[config.mk]
export PLATFORM = asap7
export DESIGN_NAME = lcdi_grad_index
export DESIGN_NICKNAME = d
export VERILOG_FILES = /design/src/rtl/lcdi_pkg.sv /design/src/rtl/lcdi_grad_classify.sv /design/src/rtl/lcdi_grad_index.sv
export SDC_FILE = /design/constraint.sdc
export NUM_CORES = 1
export LEC_CHECK = 0
export ABC_AREA = 1
export BUFFER_PORTS_ARGS = -buffer_cell BUFx4_ASAP7_75t_R
export CAP_MARGIN = 20
export CORE_MARGIN = 0.75
export CORE_UTILIZATION = 55
export CORNER = BC
export DETAILED_ROUTE_END_ITERATION = 6
export PLACE_DENSITY = 0.78
export SETUP_SLACK_MARGIN = 30.0
export SYNTH_ARGS = -nofsm -noshare
export SYNTH_HDL_FRONTEND = slang
export SYNTH_SLANG_ARGS = --single-unit
[constraint.sdc]
# times in ps, capacitances in fF
create_clock -name clk -period 526 [get_ports clk]
set_clock_uncertainty 5 [all_clocks]
set_input_delay 105.2 -clock clk [delete_from_list [all_inputs] [get_ports clk]]
set_output_delay 105.2 -clock clk [all_outputs]
set_load 0.5 [all_outputs]
[src/rtl/lcdi_pkg.sv]
// lcdi_pkg: shared constants and helpers for the gradient-class index pipeline.
package lcdi_pkg;
   localparam int NUM_CLASS = 9;
   localparam int CLS_W     = 4;

   // default thresholds for 8-bit samples, T0 < T1 < T2 < T3
   localparam int DEF_T0 = 4;
   localparam int DEF_T1 = 16;
   localparam int DEF_T2 = 32;
   localparam int DEF_T3 = 48;

   function automatic int pow9(input int k);
      int p = 1;
      for (int i = 0; i < k; i++) p = p * NUM_CLASS;
      return p;
   endfunction

   // bits needed to hold 9^num_diff-1: 4/7/10 for 1/2/3 differences
   function automatic int idx_width(input int num_diff);
      return $clog2(pow9(num_diff));
   endfunction
endpackage

[src/rtl/lcdi_grad_classify.sv]
// lcdi_grad_classify: maps one signed neighbour difference onto one of nine
// gradient classes (0 = strongest positive, 4 = flat, 8 = strongest negative).
module lcdi_grad_classify
   import lcdi_pkg::*;
#(
   parameter int DATA_WIDTH = 8
) (
   input  logic signed [DATA_WIDTH:0]   diff,
   input  logic [3:0][DATA_WIDTH-1:0]   thresh,
   output logic [CLS_W-1:0]             cls
);
   // one spare bit so the negated thresholds never wrap
   localparam int CW = DATA_WIDTH + 2;

   logic signed [CW-1:0] d;
   logic signed [CW-1:0] pos [4];
   logic signed [CW-1:0] neg [4];

   // band compare from the top down; first hit wins
   always_comb begin
      d = {diff[DATA_WIDTH], diff};
      for (int i = 0; i < 4; i++) begin
         pos[i] = $signed({2'b00, thresh[i]});
         neg[i] = -pos[i];
      end
      cls = 4'd8;
      if      (d >= pos[3]) cls = 4'd0;
      else if (d >= pos[2]) cls = 4'd1;
      else if (d >= pos[1]) cls = 4'd2;
      else if (d >= pos[0]) cls = 4'd3;
      else if (d >= neg[0]) cls = 4'd4;
      else if (d >= neg[1]) cls = 4'd5;
      else if (d >= neg[2]) cls = 4'd6;
      else if (d >= neg[3]) cls = 4'd7;
   end
endmodule

[src/rtl/lcdi_grad_index.sv]
// lcdi_grad_index: two-stage pipeline turning a centre sample and NUM_DIFF
// neighbours into a base-9 gradient class index, with valid/ready handshakes.
// Optional macro LCDI_PROG_THRESH_EN makes the four thresholds programmable.
module lcdi_grad_index
   import lcdi_pkg::*;
#(
   parameter int DATA_WIDTH = 8,
   parameter int NUM_DIFF   = 2,
   parameter int IDX_WIDTH  = 7
) (
   input  logic                           clk,
   input  logic                           rst,
   input  logic                           flush,
   input  logic                           in_valid,
   output logic                           in_ready,
   input  logic [DATA_WIDTH-1:0]          center_in,
   input  logic [NUM_DIFF*DATA_WIDTH-1:0] nbr_in,
   output logic                           out_valid,
   input  logic                           out_ready,
   output logic [DATA_WIDTH-1:0]          center_out,
   output logic [NUM_DIFF*DATA_WIDTH-1:0] nbr_out,
   output logic [IDX_WIDTH-1:0]           index
`ifdef LCDI_PROG_THRESH_EN
   ,
   input  logic                           cfg_we,
   input  logic [4*DATA_WIDTH-1:0]        cfg_thresh,
   output logic                           cfg_err
`endif
);
   localparam int STAGES = 2;
   localparam int SH     = (DATA_WIDTH > 8) ? DATA_WIDTH - 8 : 0;
   localparam logic [3:0][DATA_WIDTH-1:0] DEF_THR = {
      DATA_WIDTH'(DEF_T3 << SH), DATA_WIDTH'(DEF_T2 << SH),
      DATA_WIDTH'(DEF_T1 << SH), DATA_WIDTH'(DEF_T0 << SH)};

   logic [3:0][DATA_WIDTH-1:0] thr;

`ifdef LCDI_PROG_THRESH_EN
   logic [3:0][DATA_WIDTH-1:0] cfg_t;
   logic                       cfg_ok;
   assign cfg_t = cfg_thresh;

   // a write is usable only if strictly increasing with a non-zero T0
   always_comb begin
      cfg_ok = (cfg_t[0] != '0) && (cfg_t[0] < cfg_t[1]) &&
               (cfg_t[1] < cfg_t[2]) && (cfg_t[2] < cfg_t[3]);
   end

   // threshold registers; bad writes leave the old set and raise cfg_err
   always_ff @(posedge clk or posedge rst) begin
      if (rst) begin
         thr     <= DEF_THR;
         cfg_err <= 1'b0;
      end else if (cfg_we) begin
         if (cfg_ok) begin
            thr     <= cfg_t;
            cfg_err <= 1'b0;
         end else begin
            cfg_err <= 1'b1;
         end
      end
   end
`else
   assign thr = DEF_THR;
`endif

   // handshake: stage 2 drains on out_ready, stage 1 moves when stage 2 can take it
   logic [STAGES:1] vld_pipe;
   logic            adv1, adv2, acc;

   assign adv2      = !vld_pipe[2] || out_ready;
   assign adv1      = !vld_pipe[1] || adv2;
   assign in_ready  = adv1 && !flush;
   assign acc       = in_valid && in_ready;
   assign out_valid = vld_pipe[2];

   // per-neighbour classification
   logic [NUM_DIFF-1:0][DATA_WIDTH-1:0] nbr_v;
   logic [NUM_DIFF-1:0][CLS_W-1:0]      cls_c;
   assign nbr_v = nbr_in;

   for (genvar k = 0; k < NUM_DIFF; k++) begin : g_lane
      logic signed [DATA_WIDTH:0] diff;
      assign diff = $signed({1'b0, nbr_v[k]}) - $signed({1'b0, center_in});
      lcdi_grad_classify #(.DATA_WIDTH(DATA_WIDTH)) u_cls (
         .diff   (diff),
         .thresh (thr),
         .cls    (cls_c[k])
      );
   end

   // stage 1 holding registers
   logic [DATA_WIDTH-1:0]          center1;
   logic [NUM_DIFF*DATA_WIDTH-1:0] nbr1;
   logic [NUM_DIFF-1:0][CLS_W-1:0] cls1;
   logic [IDX_WIDTH-1:0]           idx_c;

   // valid shift register; flush empties both stages
   always_ff @(posedge clk or posedge rst) begin
      if (rst) begin
         vld_pipe <= '0;
      end else if (flush) begin
         vld_pipe <= '0;
      end else begin
         if (adv1) vld_pipe[1] <= acc;
         if (adv2) vld_pipe[2] <= vld_pipe[1];
      end
   end

   // stage 1 data loads only on an accepted sample
   always_ff @(posedge clk or posedge rst) begin
      if (rst) begin
         center1 <= '0;
         nbr1    <= '0;
         cls1    <= '0;
      end else if (acc) begin
         center1 <= center_in;
         nbr1    <= nbr_in;
         cls1    <= cls_c;
      end
   end

   // base-9 index from the registered classes
   always_comb begin
      idx_c = '0;
      for (int k = 0; k < NUM_DIFF; k++)
         idx_c = idx_c + IDX_WIDTH'(cls1[k]) * IDX_WIDTH'(pow9(k));
   end

   // stage 2 data loads only when a valid stage 1 sample moves forward
   always_ff @(posedge clk or posedge rst) begin
      if (rst) begin
         center_out <= '0;
         nbr_out    <= '0;
         index      <= '0;
      end else if (!flush && adv2 && vld_pipe[1]) begin
         center_out <= center1;
         nbr_out    <= nbr1;
         index      <= idx_c;
      end
   end
endmodule

Word level (Yosys, flattened, before mapping). Index checks and enable logic that the tools add are counted.

Bits in registers: 65. Input port bits: 29. Output and inout bits: 33. Logic and storage cells: 59.

Add/sub/neg operators: 3. Multiply operators: 1. $lt $le $gt $ge: 16. Multiplexer cells: 19. Reductions and logical operators: 11.

Operator list (count): $mux 4 (16); $ge 9x7->1 const B (6); $ge 9x6->1 const B (4); $ge 9x3->1 const B (2); $ge 9x4->1 const B (2); $ge 9x5->1 const B (2); $sub 8x8->9 (2); $add 4x7->7 (1); $mul 4x4->7 const B (1); $logic_and 1x1->1 (4); $reduce_bool 2->1 (2); $logic_not 1->1 (3); $logic_or 1x1->1 (2); $mux 1 (2); $mux 2 (1).

Longest topological paths before layout. Gate-level depths: netlist of the first run.

Word-level depth: 10. Mapped depth: 15. Mapped depth without buffers: 14.

By module. Synthesis of the first run repeated with hierarchy kept, for this count alone.

Cell total of the unflattened synthesis: 1104. Area, all modules: 130.856 um^2.

Modules (own cells, without submodules): lcdi_grad_classify (times used 2, cells each 354, area an instance 37.456 um^2, seq. area each 0.000 um^2); lcdi_grad_index (times used 1, cells each 396, area an instance 55.943 um^2, seq. area each 24.640 um^2).

Worst setup path before layout of the first run. Ideal clock, no wire load.

Kind: input to register. Start: input port center_in[2]. End: register cls1[5] in the netlist's numbering. Library setup time: 14.9 ps. Arrival: 274.2 ps. Required time: 506.1 ps. Slack: 231.9 ps. Stages on the path: 12. Buffers on the path: 1. Cell sequence: BUFx6f XOR2x2 NOR2x1 NAND3x1 NAND2x1 XOR2x2 INVx1 NAND2x1 OAI21x1 NAND2x1 OAI21x1 NAND2x1.

Cells in the longest elaborated chain, start to end: 10. Elaborated cells on any way between the ends: 17. Those cells by class: add/sub (1); order compare (8); mux (8).

Ends and longest elaborated chain: start, declared (RTL line lcdi_grad_index.sv:16) `input logic [DATA_WIDTH-1:0] center_in,`; $sub 8x8->9 (*) (RTL line lcdi_grad_index.sv:84) `assign diff = $signed({1'b0, nbr_v[k]}) - $signed({1'b0, center_in});`; $ge 9x7->1 (RTL line lcdi_grad_classify.sv:34) `else if (d >= neg[3]) cls = 4'd7;`; $mux 4 (RTL line lcdi_grad_classify.sv:34); $mux 4 (RTL line lcdi_grad_classify.sv:33) `else if (d >= neg[2]) cls = 4'd6;`; $mux 4 (RTL line lcdi_grad_classify.sv:32) `else if (d >= neg[1]) cls = 4'd5;`; $mux 4 (RTL line lcdi_grad_classify.sv:31) `else if (d >= neg[0]) cls = 4'd4;`; $mux 4 (RTL line lcdi_grad_classify.sv:30) `else if (d >= pos[0]) cls = 4'd3;`; $mux 4 (RTL line lcdi_grad_classify.sv:29) `else if (d >= pos[1]) cls = 4'd2;`; $mux 4 (RTL line lcdi_grad_classify.sv:28) `else if (d >= pos[2]) cls = 4'd1;`; $mux 4 (*) (RTL line lcdi_grad_classify.sv:27) `if (d >= pos[3]) cls = 4'd0;`; end signal, assigned (RTL line lcdi_grad_index.sv:119) `cls1 <= cls_c;`; end, declared (RTL line lcdi_grad_index.sv:95) `logic [NUM_DIFF-1:0][CLS_W-1:0] cls1;`.

Mark *: on every way between the ends. The rest lies on a longest branch, timed or not. A chain may end at the register's enable or synchronous reset.

Worst setup path in the final report of the first run.
Start: input port out_ready. End: output port in_ready.

Cells in the longest elaborated chain, start to end: 3.

Ends and longest elaborated chain: start, declared (RTL line lcdi_grad_index.sv:19) `input logic out_ready,`; $logic_or 1x1->1 (RTL line lcdi_grad_index.sv:71) `assign adv2 = !vld_pipe[2] || out_ready;`; $logic_or 1x1->1 (RTL line lcdi_grad_index.sv:72) `assign adv1 = !vld_pipe[1] || adv2;`; $logic_and 1x1->1 (RTL line lcdi_grad_index.sv:73) `assign in_ready = adv1 && !flush;`; end, declared (RTL line lcdi_grad_index.sv:15) `output logic in_ready,`.

No other way between the ends.

==> summary.txt, run 1 <==
Pwr
  – LEAKAGE: 0.0349 uW
  – Power per standard cell area: 8710 mW/mm^2
  – Clock share of power: 0.205
  – Gate power share: 0.426
  – Max VDD drop: 4.46 mV
  – P_int: 412 uW
  – Switching Fraction: 0.346
  – Sequential share of power: 0.370
  – NetSw: 217 uW

Global route
  – M4 Track Usage GR: 0.0207
  – Top Usage Layer GRT: M2
  – Largest net degree at the start of global routing: 66
  – All-layer global routing usage: 0.0891
  – GR Util M2: 0.214
  – M3 GRT Util: 0.170
  – Vias in the first global route: 3,713
  – Overflow after GRT: 0
  – First-pass GRT wire length: 1.70 mm

Clock network
  – Worst-path clk slew: about 21 ps
  – CTS root buf: BUFx2
  – Htree depth: 3
  – Hold_buf cts: 0
  – CTS tree: built
  – Clock tree sinks: between 60 and 70
  – Post-CTS Resized: 0
  – Number of CTS-inserted buffers: 9
  – Clk buf depth: 2
  – Setup bufs post-CTS: 0
  – Clock Latency Late Sink: 44 ps

Synth
  – Top_reg_cell synth: DFFASRHQNx1
  – FF+latch count, synth: 65
  – Mapped Cells: 462
  – Synth top area share: 0.408
  – Synth top area cells: DFFASRHQNx1 (41%), NOR2x1 (13%), AO21x1 (9.4%)
  – Netlist Area Pre-Place: just over 60 sq um
  – Yosys warns: 1
  – Most frequent cell after synthesis: NOR2x1
  – Yosys cell types: 28
  – Post-synth top cells: NOR2x1 (88), INVx1 (77), AO21x1 (65), DFFASRHQNx1 (65), NAND2x1 (41)
  – Syn avg cell area: 0.131 sq um
  – Post-synthesis sequential area ratio: 0.408
  – Leading area contributor after synthesis: DFFASRHQNx1
  – Async set-or-reset flop fraction in the synthesized netlist: 1.00

Floorplanning
  – Full die area: 144 sq um
  – Chip width: around 12 um
  – Ports: 62
  – Die H: approximately 12 um
  – Initial Util: 0.565
  – Core Box Area: 107 sq um
  – Row count: 38

Detailed routing
  – Vias after detailed routing: 3,938
  – Post-route ant nets: 0
  – Initial DRC count: 56
  – Post-Route WL: 1.01 mm
  – Drc violations: 0
  – 1st-pass router iterations: 3
  – Avg WL per Cell: 1.52 um
  – Via-to-Cell Ratio: 5.91

Final layout
  – Post-route non-filler standard cell count: 666
  – Syn-to-layout area delta: 19.6%
  – Share of cells above drive strength 1: 0.229
  – ANT cells: 0
  – Final #Nets: 618

Placed design
  – Buffers added on ports: 61
  – HPWL Detailed: 819 um
  – Final GP Congestion: 0.564
  – Dpl cells: 650

STA
  – Slew Limit Headroom: 0.316
  – FMAX: 3.39 GHz
  – Fin. max-slew vios: 0
  – Crit path time final: 295 ps
  – Final Cycle Share: 0.561
  – Unrepaired setup endpoints after global routing: no
  – Final setup viols: 0
  – Setup TNS Final: 0 ps
  – Final Hold Fails: 0
  – Slew @ Worst Pin: ~220 ps

Critical path
  – Crit path max fanout: 6
  – Crit path launch type: primary input
  – Slowest cell delay on critical path: 23 ps
  – Setup CP Type: in2out
  – Worst path most repeated cell: BUFx4
  – CP Cell Sequence: BUFx4 > NOR2x1 > INVx1 > OA21x2 > BUFx4
  – Critical path required time: 416 ps
  – Data arrival, critical path: 185 ps
  – CP max stage cell: OA21x2
  – CP Capture Type: primary output

Flow run
  – Maxcap violations: 0

Min path
  – Hold/Removal Path Class: reg2reg

Run status
  – Outcome: complete, no violations
[sequential cells by signal (all words and copies together), names as in the netlist]
signal      flops
nbr_out        16
index           7
vld_pipe        2
center1         8
nbr1           16
center_out      8
cls1            8
[worst max-delay path: cells and delay by family]
family                 cells  cell delay (ps)
buffers and inverters      3               46
AO/OA/AOI/OAI              1               23
AND/OR/NAND/NOR            1               10
[power by group through the flow]
| stage | logic (uW) | clock network (uW) | registers [uW] |
|---|---|---|---|
| final | 268 | 129 | 233 |
| after global routing | 282 | 137 | 235 |
| after CTS | 270 | 130 | 233 |
| after detailed placement | 269 | 0 | 237 |
| after global placement | 266 | 0 | 237 |
| after floorplan | 198 | 0 | 234 |
[cell type report]
class                   instances  area, sq um
clock buffers                  15         1.52
clock inverters                 1       0.0729
fillers                       621         34.7
inverters                      81         3.70
multi-input cells             301         31.0
flip-flops and latches         65         24.6
well taps                      76         2.22
tie cells                      65         2.84
repair buffers                 62         6.31
[cells in the final DEF (no fill, tap or decap)]
cell type	netlist	layout
XNOR2x2	5	5
XOR2x2	24	24
NOR3x1	1	1
AND2x2	8	8
OA21x2	5	5
BUFx2	13	12
NOR2x1	88	88
AOI21x1	18	18
INVx5	1	1
OAI21x1	29	29
DFFASRHQNx1	65	65
INVx2	2	4
NOR2x2	1	1
INVx3	0	1
AO22x1	1	1
OA211x2	1	1
INVx1	77	75
BUFx3	0	1
BUFx4	0	61
AO21x1	65	65
INVx4	1	1
OAI22x1	1	1
OR2x2	2	2
FAx1	4	4
BUFx8	0	1
AND3x1	1	1
NAND2x2	4	4
BUFx12	0	2
MAJx2	1	1
TIEHIx1	1	65
NAND2x1	41	41
NAND3x1	1	1
[layer usage]
layer,share of wire,routed length [um]
M3,0.48,489
M2,0.39,391
M5,0.039,39
M6,0,0
M4,0.088,89
M7,0,0
[logic make-up after synthesis]
family,Yosys count,synth area share
adder cells (fa/ha/maj),5,0.0157
buffers and inverters,95,0.0789
XOR/XNOR,29,0.0770
AO/OA/AOI/OAI,120,0.200
flip-flops,65,0.408
other,1,0.000724
AND/OR/NAND/NOR,147,0.220
[worst paths after layout]
check | startpoint | cells after the start | end | slack (ps)
hold reg to reg | cls1[2] | 1 | cls1[2] | 35
setup / recovery | out_ready | 5 | in_ready | 231
setup reg to reg | cls1[4] | 8 | index[5] | 264
hold / removal | cls1[2] | 1 | cls1[2] | 35
min in group asynchronous | rst | 2 | center_out[0] | 98
max in group asynchronous | rst | 2 | vld_pipe[2] | 368
[stage by stage]
stage	instance area, sq um	hold slack [ps]	util	power, uW	setup slack (ps)
after floorplan	63.2	32.9	-	432	232
after global placement	70.7	34.7	0.661	503	211
after detailed placement	70.7	34.7	0.661	506	207
after CTS	72.3	34.7	0.676	632	231
after global routing	72.3	35.7	0.676	653	229
final	72.3	34.5	0.676	629	231
(Power assumes the default switching activity.)
==> run 2: changes to the inputs <==
==> constraint.sdc (replaced) <==
# times in ps, capacitances in fF
create_clock -name clk -period 300 [get_ports clk]
set_clock_uncertainty 5 [all_clocks]
set_input_delay 60 -clock clk [delete_from_list [all_inputs] [get_ports clk]]
set_output_delay 60 -clock clk [all_outputs]
set_load 0.5 [all_outputs]
==> run 2 against run 1 <==
Effect of this change: sequential power grew 75%; critical path depth grew 3; clock power grew 68%; flip-flop and latch count is the same; critical endpoint is now index[5]; largest cell class unchanged; register-to-register slack lost 220 ps; non-clock buffer count grew 5; utilization grew 0.59 points; final cell count grew 0.75%.
==> summary.txt, run 2 (synthesis results as in run 1) <==
Min path
  – Worst Hold Path EP: nbr1[8] (was cls1[2])
  – HP Start: nbr_in[8] (was cls1[2])
  – Hold/Removal Path Class: in2reg (was reg2reg)
  – Hold path depth: 2 (was 1)

Final layout
  – Finished Cell Area: 72.9 sq um (was 72.3 sq um)
  – ANT cells: 0 (unchanged)
  – Commonest non-fill, non-tap cells in the layout: NOR2x1 (88), INVx1 (75), AO21x1 (65), DFFASRHQNx1 (65), TIEHIx1 (65) (unchanged)
  – Syn-to-layout area delta: 20.7% (was 19.6%)
  – FILL cells: 585 (was 621)
  – Area of the multi-input gates: 31.0 sq um (unchanged)
  – Register Area: 24.6 sq um (unchanged)
  – Top flop regs: nbr1: 16 flops, nbr_out: 16 flops (unchanged)
  – Share of cells above drive strength 1: 0.235 (was 0.229)
  – Final #Nets: 623 (was 618)
  – Utilization after layout: 0.682 (was 0.676)
  – Leading cell type in the layout, fill and taps excluded: NOR2x1 (unchanged)

Placed design
  – Post-DP Area: 71.4 sq um (was 70.7 sq um)
  – HPWL Detailed: 842 um (was 819 um)
  – Buffers added on ports: 61 (unchanged)
  – Final GP Congestion: 0.543 (was 0.564)

Detailed routing
  – Initial DRC count: 97 (was 56)
  – Post-Route WL: 1.03 mm (was 1.01 mm)
  – Via-to-Cell Ratio: 5.96 (was 5.91)
  – 1st-pass router iterations: 4 (was 3)
  – M4 wire len: 74 um (was 89 um)
  – M3 wire len: 501 um (was 489 um)
  – Post-route ant nets: 0 (unchanged)
  – Drc violations: 0 (unchanged)
  – M2 WL: 403 um (was 391 um)
  – Vias after detailed routing: 4,000 (was 3,938)
  – Avg WL per Cell: 1.54 um (was 1.52 um)

Critical path
  – Data arrival, critical path: 286 ps (was 185 ps)
  – CP max stage cell: DFFASRHQNx1 (was OA21x2)
  – Slowest cell delay on critical path: 54 ps (was 23 ps)
  – Critical path required time: 328 ps (was 416 ps)
  – Setup CP Type: reg2reg (was in2out)
  – Worst r2r src: cls1[4] (unchanged)
  – Crit path launch type: flop (was primary input)
  – Crit path max fanout: 4 (was 6)
  – CP Cell Sequence: INVx1 > FAx1 > INVx1 > AND3x1 > AO21x1 > FAx1 > NOR2x1 > AO21x1 (was BUFx4 > NOR2x1 > INVx1 > OA21x2 > BUFx4)
  – Register-to-register setup slack: 42 ps (was 264 ps)
  – CP Capture Type: flop (was primary output)
  – R2R cell count: 8 (unchanged)
  – Critical R2R Capture: index[5] (unchanged)

STA
  – Setup TNS Final: 0 ps (unchanged)
  – Fin. max-slew vios: 0 (unchanged)
  – Final Hold Fails: 0 (unchanged)
  – Unrepaired setup endpoints after global routing: no (unchanged)
  – Final Cycle Share: 0.859
  – Slew @ Worst Pin: 112 ps (was 219 ps)
  – FMAX: 3.88 GHz
  – Crit path time final: 258 ps
  – Slew Limit Headroom: 0.649 (was 0.316)
  – Final setup viols: 0 (unchanged)

Pwr
  – Switching Fraction: 0.359 (was 0.346)
  – Max VDD drop: 7.98 mV (was 4.46 mV)
  – Gate power share: 0.431 (was 0.426)
  – Power per standard cell area: 15,000 mW/mm^2 (was 8710 mW/mm^2)
  – NetSw: 394 uW (was 217 uW)
  – P_int: 702 uW (was 412 uW)
  – Clock share of power: 0.198 (was 0.205)
  – LEAKAGE: 0.0358 uW (was 0.0349 uW)
  – Sequential share of power: 0.371 (was 0.370)

Clock network
  – Post-CTS Resized: 0 (unchanged)
  – Clk buf depth: 2 (unchanged)
  – Htree depth: 3 (unchanged)
  – CTS root buf: BUFx2 (unchanged)
  – Worst-path clk slew: 27 ps (was 21 ps)
  – Clock tree sinks: 65 (unchanged)
  – CTS tree: built (unchanged)
  – Clock Latency Late Sink: 47 ps (was 44 ps)
  – Hold_buf cts: 0 (unchanged)
  – Setup bufs post-CTS: 0 (unchanged)
  – Number of CTS-inserted buffers: 9 (unchanged)

Run status
  – Outcome: complete, no violations (unchanged)

Floorplanning
  – Full die area: 144 sq um (unchanged)
  – Chip width: 12.0 um (unchanged)
  – Row count: 38 (unchanged)
  – Ports: 62 (unchanged)
  – Die H: 12.0 um (unchanged)
  – Initial Util: 0.565 (unchanged)
  – Core Box Area: 107 sq um (unchanged)

Global route
  – First-pass GRT wire length: 1.73 mm (was 1.70 mm)
  – Vias in the first global route: 3,836 (was 3,713)
  – Overflow after GRT: 0 (unchanged)
  – All-layer global routing usage: 0.0912 (was 0.0891)
  – Largest net degree at the start of global routing: 36 (was 66)

Flow run
  – Maxcap violations: 0 (unchanged)
[run 2: critical path, delay by kind of cell, from the launching register on]
kind,cells,cell delay (ps)
fa+ha+maj,2,84
flops,1,54
buf+inv,2,39
simple gates,2,34
compound gates,2,28
[run 2: layout make-up]
class                      instances  area share
sequential                        65       0.338
tap                               76      0.0304
clock buffer                      13      0.0166
tie                               65      0.0390
multi-input combinational        301       0.425
timing repair buffer              67      0.0966
clock inverter                     3     0.00380
inverter                          81      0.0508
[run 2: worst max path at each step]
stage	to	start	slack (ps)	cells after the start
after floorplan	cls1[5]	center_in[2]	51	12
after global placement	cls1[5]	nbr_in[12]	31	12
after detailed placement	cls1[5]	nbr_in[12]	27	12
after CTS	index[5]	cls1[4]	42	8
after global routing	index[5]	cls1[4]	31	8
final	index[5]	cls1[4]	42	8
[run 2: metal layers]
metal	vias to the layer above	GRT usage	share of wire
M7	-	0	0
M5	0	0.0400	0.049
M6	0	0	0
M2	2154	0.210	0.39
M3	195	0.176	0.49
M1	1603	-	-
M4	48	0.0236	0.072
[run 2: power by group through the flow]
stage / clock network (uW) / logic [uW] / registers (uW)
CTS: 218 / 476 / 407
global placement: 0 / 469 / 415
global route: 227 / 496 / 411
detailed placement: 0 / 475 / 416
floorplan: 0 / 347 / 411
finish: 217 / 472 / 407
[run 2: metrics by stage]
stage	setup WS [ps]	instances	hold slack [ps]	power (uW)
after floorplan	51.1	526	32.9	758
after global placement	30.6	655	34.7	884
after detailed placement	27.2	655	34.7	890
after CTS	41.9	671	24.6	1100
after global routing	31.0	671	21.3	1130
final	42.2	671	24.9	1100
==> run 3: changes to the inputs <==
==> constraint.sdc (replaced) <==
# times in ps, capacitances in fF
create_clock -name clk -period 320 [get_ports clk]
set_clock_uncertainty 5 [all_clocks]
set_input_delay 32 -clock clk [delete_from_list [all_inputs] [get_ports clk]]
set_output_delay 32 -clock clk [all_outputs]
set_load 0.5 [all_outputs]
==> run 3 against run 2 <==
Effect of this change: sequential share of layout area shrank 0.62 points; setup slack gained 24 ps; count of clock-buffer cells in the layout shrank 1; first-iteration DRC count shrank 23%.
==> summary.txt, run 3 (synthesis results as in run 1) <==
Run status
  – Outcome: complete, no violations (unchanged)

Critical path
  – Data arrival, critical path: 281 ps (was 286 ps)
  – Crit path max fanout: 4 (unchanged)
  – CP max stage cell: DFFASRHQNx1 (unchanged)
  – CP Cell Sequence: INVx1 > FAx1 > INVx1 > FAx1 > INVx1 > AND3x1 > AO21x1 > FAx1 > XOR2x2 > AO21x1 (was INVx1 > FAx1 > INVx1 > AND3x1 > AO21x1 > FAx1 > NOR2x1 > AO21x1)
  – R2R cell count: 10 (was 8)
  – Slowest cell delay on critical path: 55 ps (was 54 ps)
  – Register-to-register setup slack: 66 ps (was 42 ps)
  – Critical R2R Capture: index[6] (was index[5])
  – Worst r2r src: cls1[5] (was cls1[4])
  – Setup crit end: index[6] (was index[5])
  – Critical path required time: 347 ps (was 328 ps)
  – Setup CP Type: reg2reg (unchanged)
  – CP Capture Type: flop (unchanged)
  – Crit path from: cls1[5] (was cls1[4])
  – Crit path launch type: flop (unchanged)

Detailed routing
  – Drc violations: 0 (unchanged)
  – Post-route ant nets: 0 (unchanged)
  – M3 wire len: 504 um (was 501 um)
  – M4 wire len: 83 um (was 74 um)
  – Post-Route WL: 1.03 mm (about the same)
  – M2 WL: 403 um (unchanged)
  – Avg WL per Cell: 1.49 um (was 1.54 um)
  – Vias after detailed routing: 4,131 (was 4,000)
  – Via-to-Cell Ratio: 5.98 (was 5.96)
  – Initial DRC count: 75 (was 97)
  – 1st-pass router iterations: 3 (was 4)

Final layout
  – Syn-to-layout area delta: 22.9% (was 20.7%)
  – Leading cell type in the layout, fill and taps excluded: NOR2x1 (unchanged)
  – Post-route non-filler standard cell count: 691 (was 671)
  – Top flop regs: nbr1: 16 flops, nbr_out: 16 flops (unchanged)
  – Commonest non-fill, non-tap cells in the layout: NOR2x1 (88), INVx1 (75), AO21x1 (65), DFFASRHQNx1 (65), TIEHIx1 (65) (unchanged)
  – ANT cells: 0 (unchanged)
  – Share of cells above drive strength 1: 0.260 (was 0.235)
  – Final #Nets: 643 (was 623)

Floorplanning
  – Die H: 12.0 um (unchanged)
  – Chip width: 12.0 um (unchanged)
  – Initial Util: 0.565 (unchanged)
  – Full die area: 144 sq um (unchanged)
  – Core Box Area: 107 sq um (unchanged)
  – Ports: 62 (unchanged)
  – Row count: 38 (unchanged)

Placed design
  – Final GP Congestion: 0.552 (was 0.543)
  – Buffers added on ports: 61 (unchanged)
  – HPWL Detailed: 812 um (was 842 um)
  – Dpl cells: 652 (was 655)

Pwr
  – Power, Total: 1050 uW (was 1100 uW)
  – Power per standard cell area: 14,100 mW/mm^2 (was 15,000 mW/mm^2)
  – Max VDD drop: 6.92 mV (was 7.98 mV)
  – LEAKAGE: 0.0364 uW (was 0.0358 uW)

Flow run
  – Maxcap violations: 0 (unchanged)

Clock network
  – Clk buf depth: 2 (unchanged)
  – Worst-path clk slew: 26 ps (was 27 ps)
  – Clock tree sinks: 65 (unchanged)
  – Hold_buf cts: 17 (was 0)
  – Number of CTS-inserted buffers: 9 (unchanged)
  – CTS tree: built (unchanged)
  – CTS root buf: BUFx2 (unchanged)
  – Htree depth: 3 (unchanged)
  – Post-CTS Resized: 0 (unchanged)
  – Clock Latency Late Sink: 46 ps (was 47 ps)
  – Setup bufs post-CTS: 0 (unchanged)

STA
  – Unrepaired setup endpoints after global routing: no (unchanged)
  – Slew @ Worst Pin: 214 ps (was 112 ps)
  – Slew Limit Headroom: 0.332 (was 0.649)
  – Setup TNS Final: 0 ps (unchanged)
  – FMAX: 3.94 GHz (was 3.88 GHz)
  – Crit path time final: 254 ps (was 258 ps)
  – Min Hold Slack: 3.08 ps (was 24.9 ps)
  – Final Hold Fails: 0 (unchanged)
  – Final setup viols: 0 (unchanged)
  – Final Cycle Share: 0.793 (was 0.859)
  – Fin. max-slew vios: 0 (unchanged)

Min path
  – Hold/Removal Path Class: in2reg (unchanged)

Global route
  – First-pass GRT wire length: 1.73 mm (about the same)
  – All-layer global routing usage: 0.0910 (was 0.0912)
  – Vias in the first global route: 3,821 (was 3,836)
  – Largest net degree at the start of global routing: 66 (was 36)
  – Overflow after GRT: 0 (unchanged)
## run 3: cell types whose count changed in the layout (fill, tap and decap cells not counted)
cell and change:
BUFx12 +1, BUFx2 +21, INVx4 +1, BUFx3 +1, BUFx6f -4
## run 3: critical path: cells and delay by family (launching register included)
kind	cells	cell delay, ps
adders and majority gates	3	60
DFF	1	55
buffers and inverters	3	42
AOI/OAI and AO/OA	2	32
xor gates and xnor gates	1	29
and+or+nand+nor	1	17
## run 3: cell type report
class	instances	area, sq um
inverters	81	3.70
fillers	576	32.7
clock buffers	12	1.30
repair buffers	87	8.22
multi-input cells	301	31.0
tie cells	65	2.84
well taps	76	2.22
clock inverters	4	0.365
flip-flops and latches	65	24.6
## run 3: worst min path at each step
stage / startpoint / end / slack [ps] / cells after the start
floorplan: nbr_in[0] / nbr1[0] / 30 / 1
global placement: cls1[2] / cls1[2] / 34 / 1
detailed placement: cls1[2] / cls1[2] / 35 / 1
CTS: nbr_in[11] / nbr1[11] / 0.3 / 2
global route: in_valid / cls1[1] / 0.5 / 3
finish: in_valid / cls1[1] / 3 / 3
## run 3: through the flow
stage | area [sq um] | setup WS, ps | util
6_report | 74.3 | 66.1 | 0.694
3_5_place_dp | 70.9 | 70.5 | 0.663
4_1_cts | 73.8 | 67.1 | 0.690
2_1_floorplan | 63.2 | 80.9 | -
3_3_place_gp | 70.9 | 75.5 | 0.663
5_1_grt | 74.3 | 54.5 | 0.694
## run 3: where the power goes
group          switching [uW]  internal (uW)  leakage, uW
clock                     119            103      0.00128
combinational             217            231       0.0277
sequential               37.7            343      0.00739
total                     373            677       0.0364
## run 3: layer usage
| layer | track usage | vias up | share of wire |
|---|---|---|---|
| M6 | 0 | 0 | 0 |
| M5 | 0.0315 | 0 | 0.037 |
| M1 | - | 1643 | - |
| M2 | 0.220 | 2243 | 0.39 |
| M7 | 0 | - | 0 |
| M3 | 0.176 | 205 | 0.49 |
| M4 | 0.0201 | 40 | 0.081 |
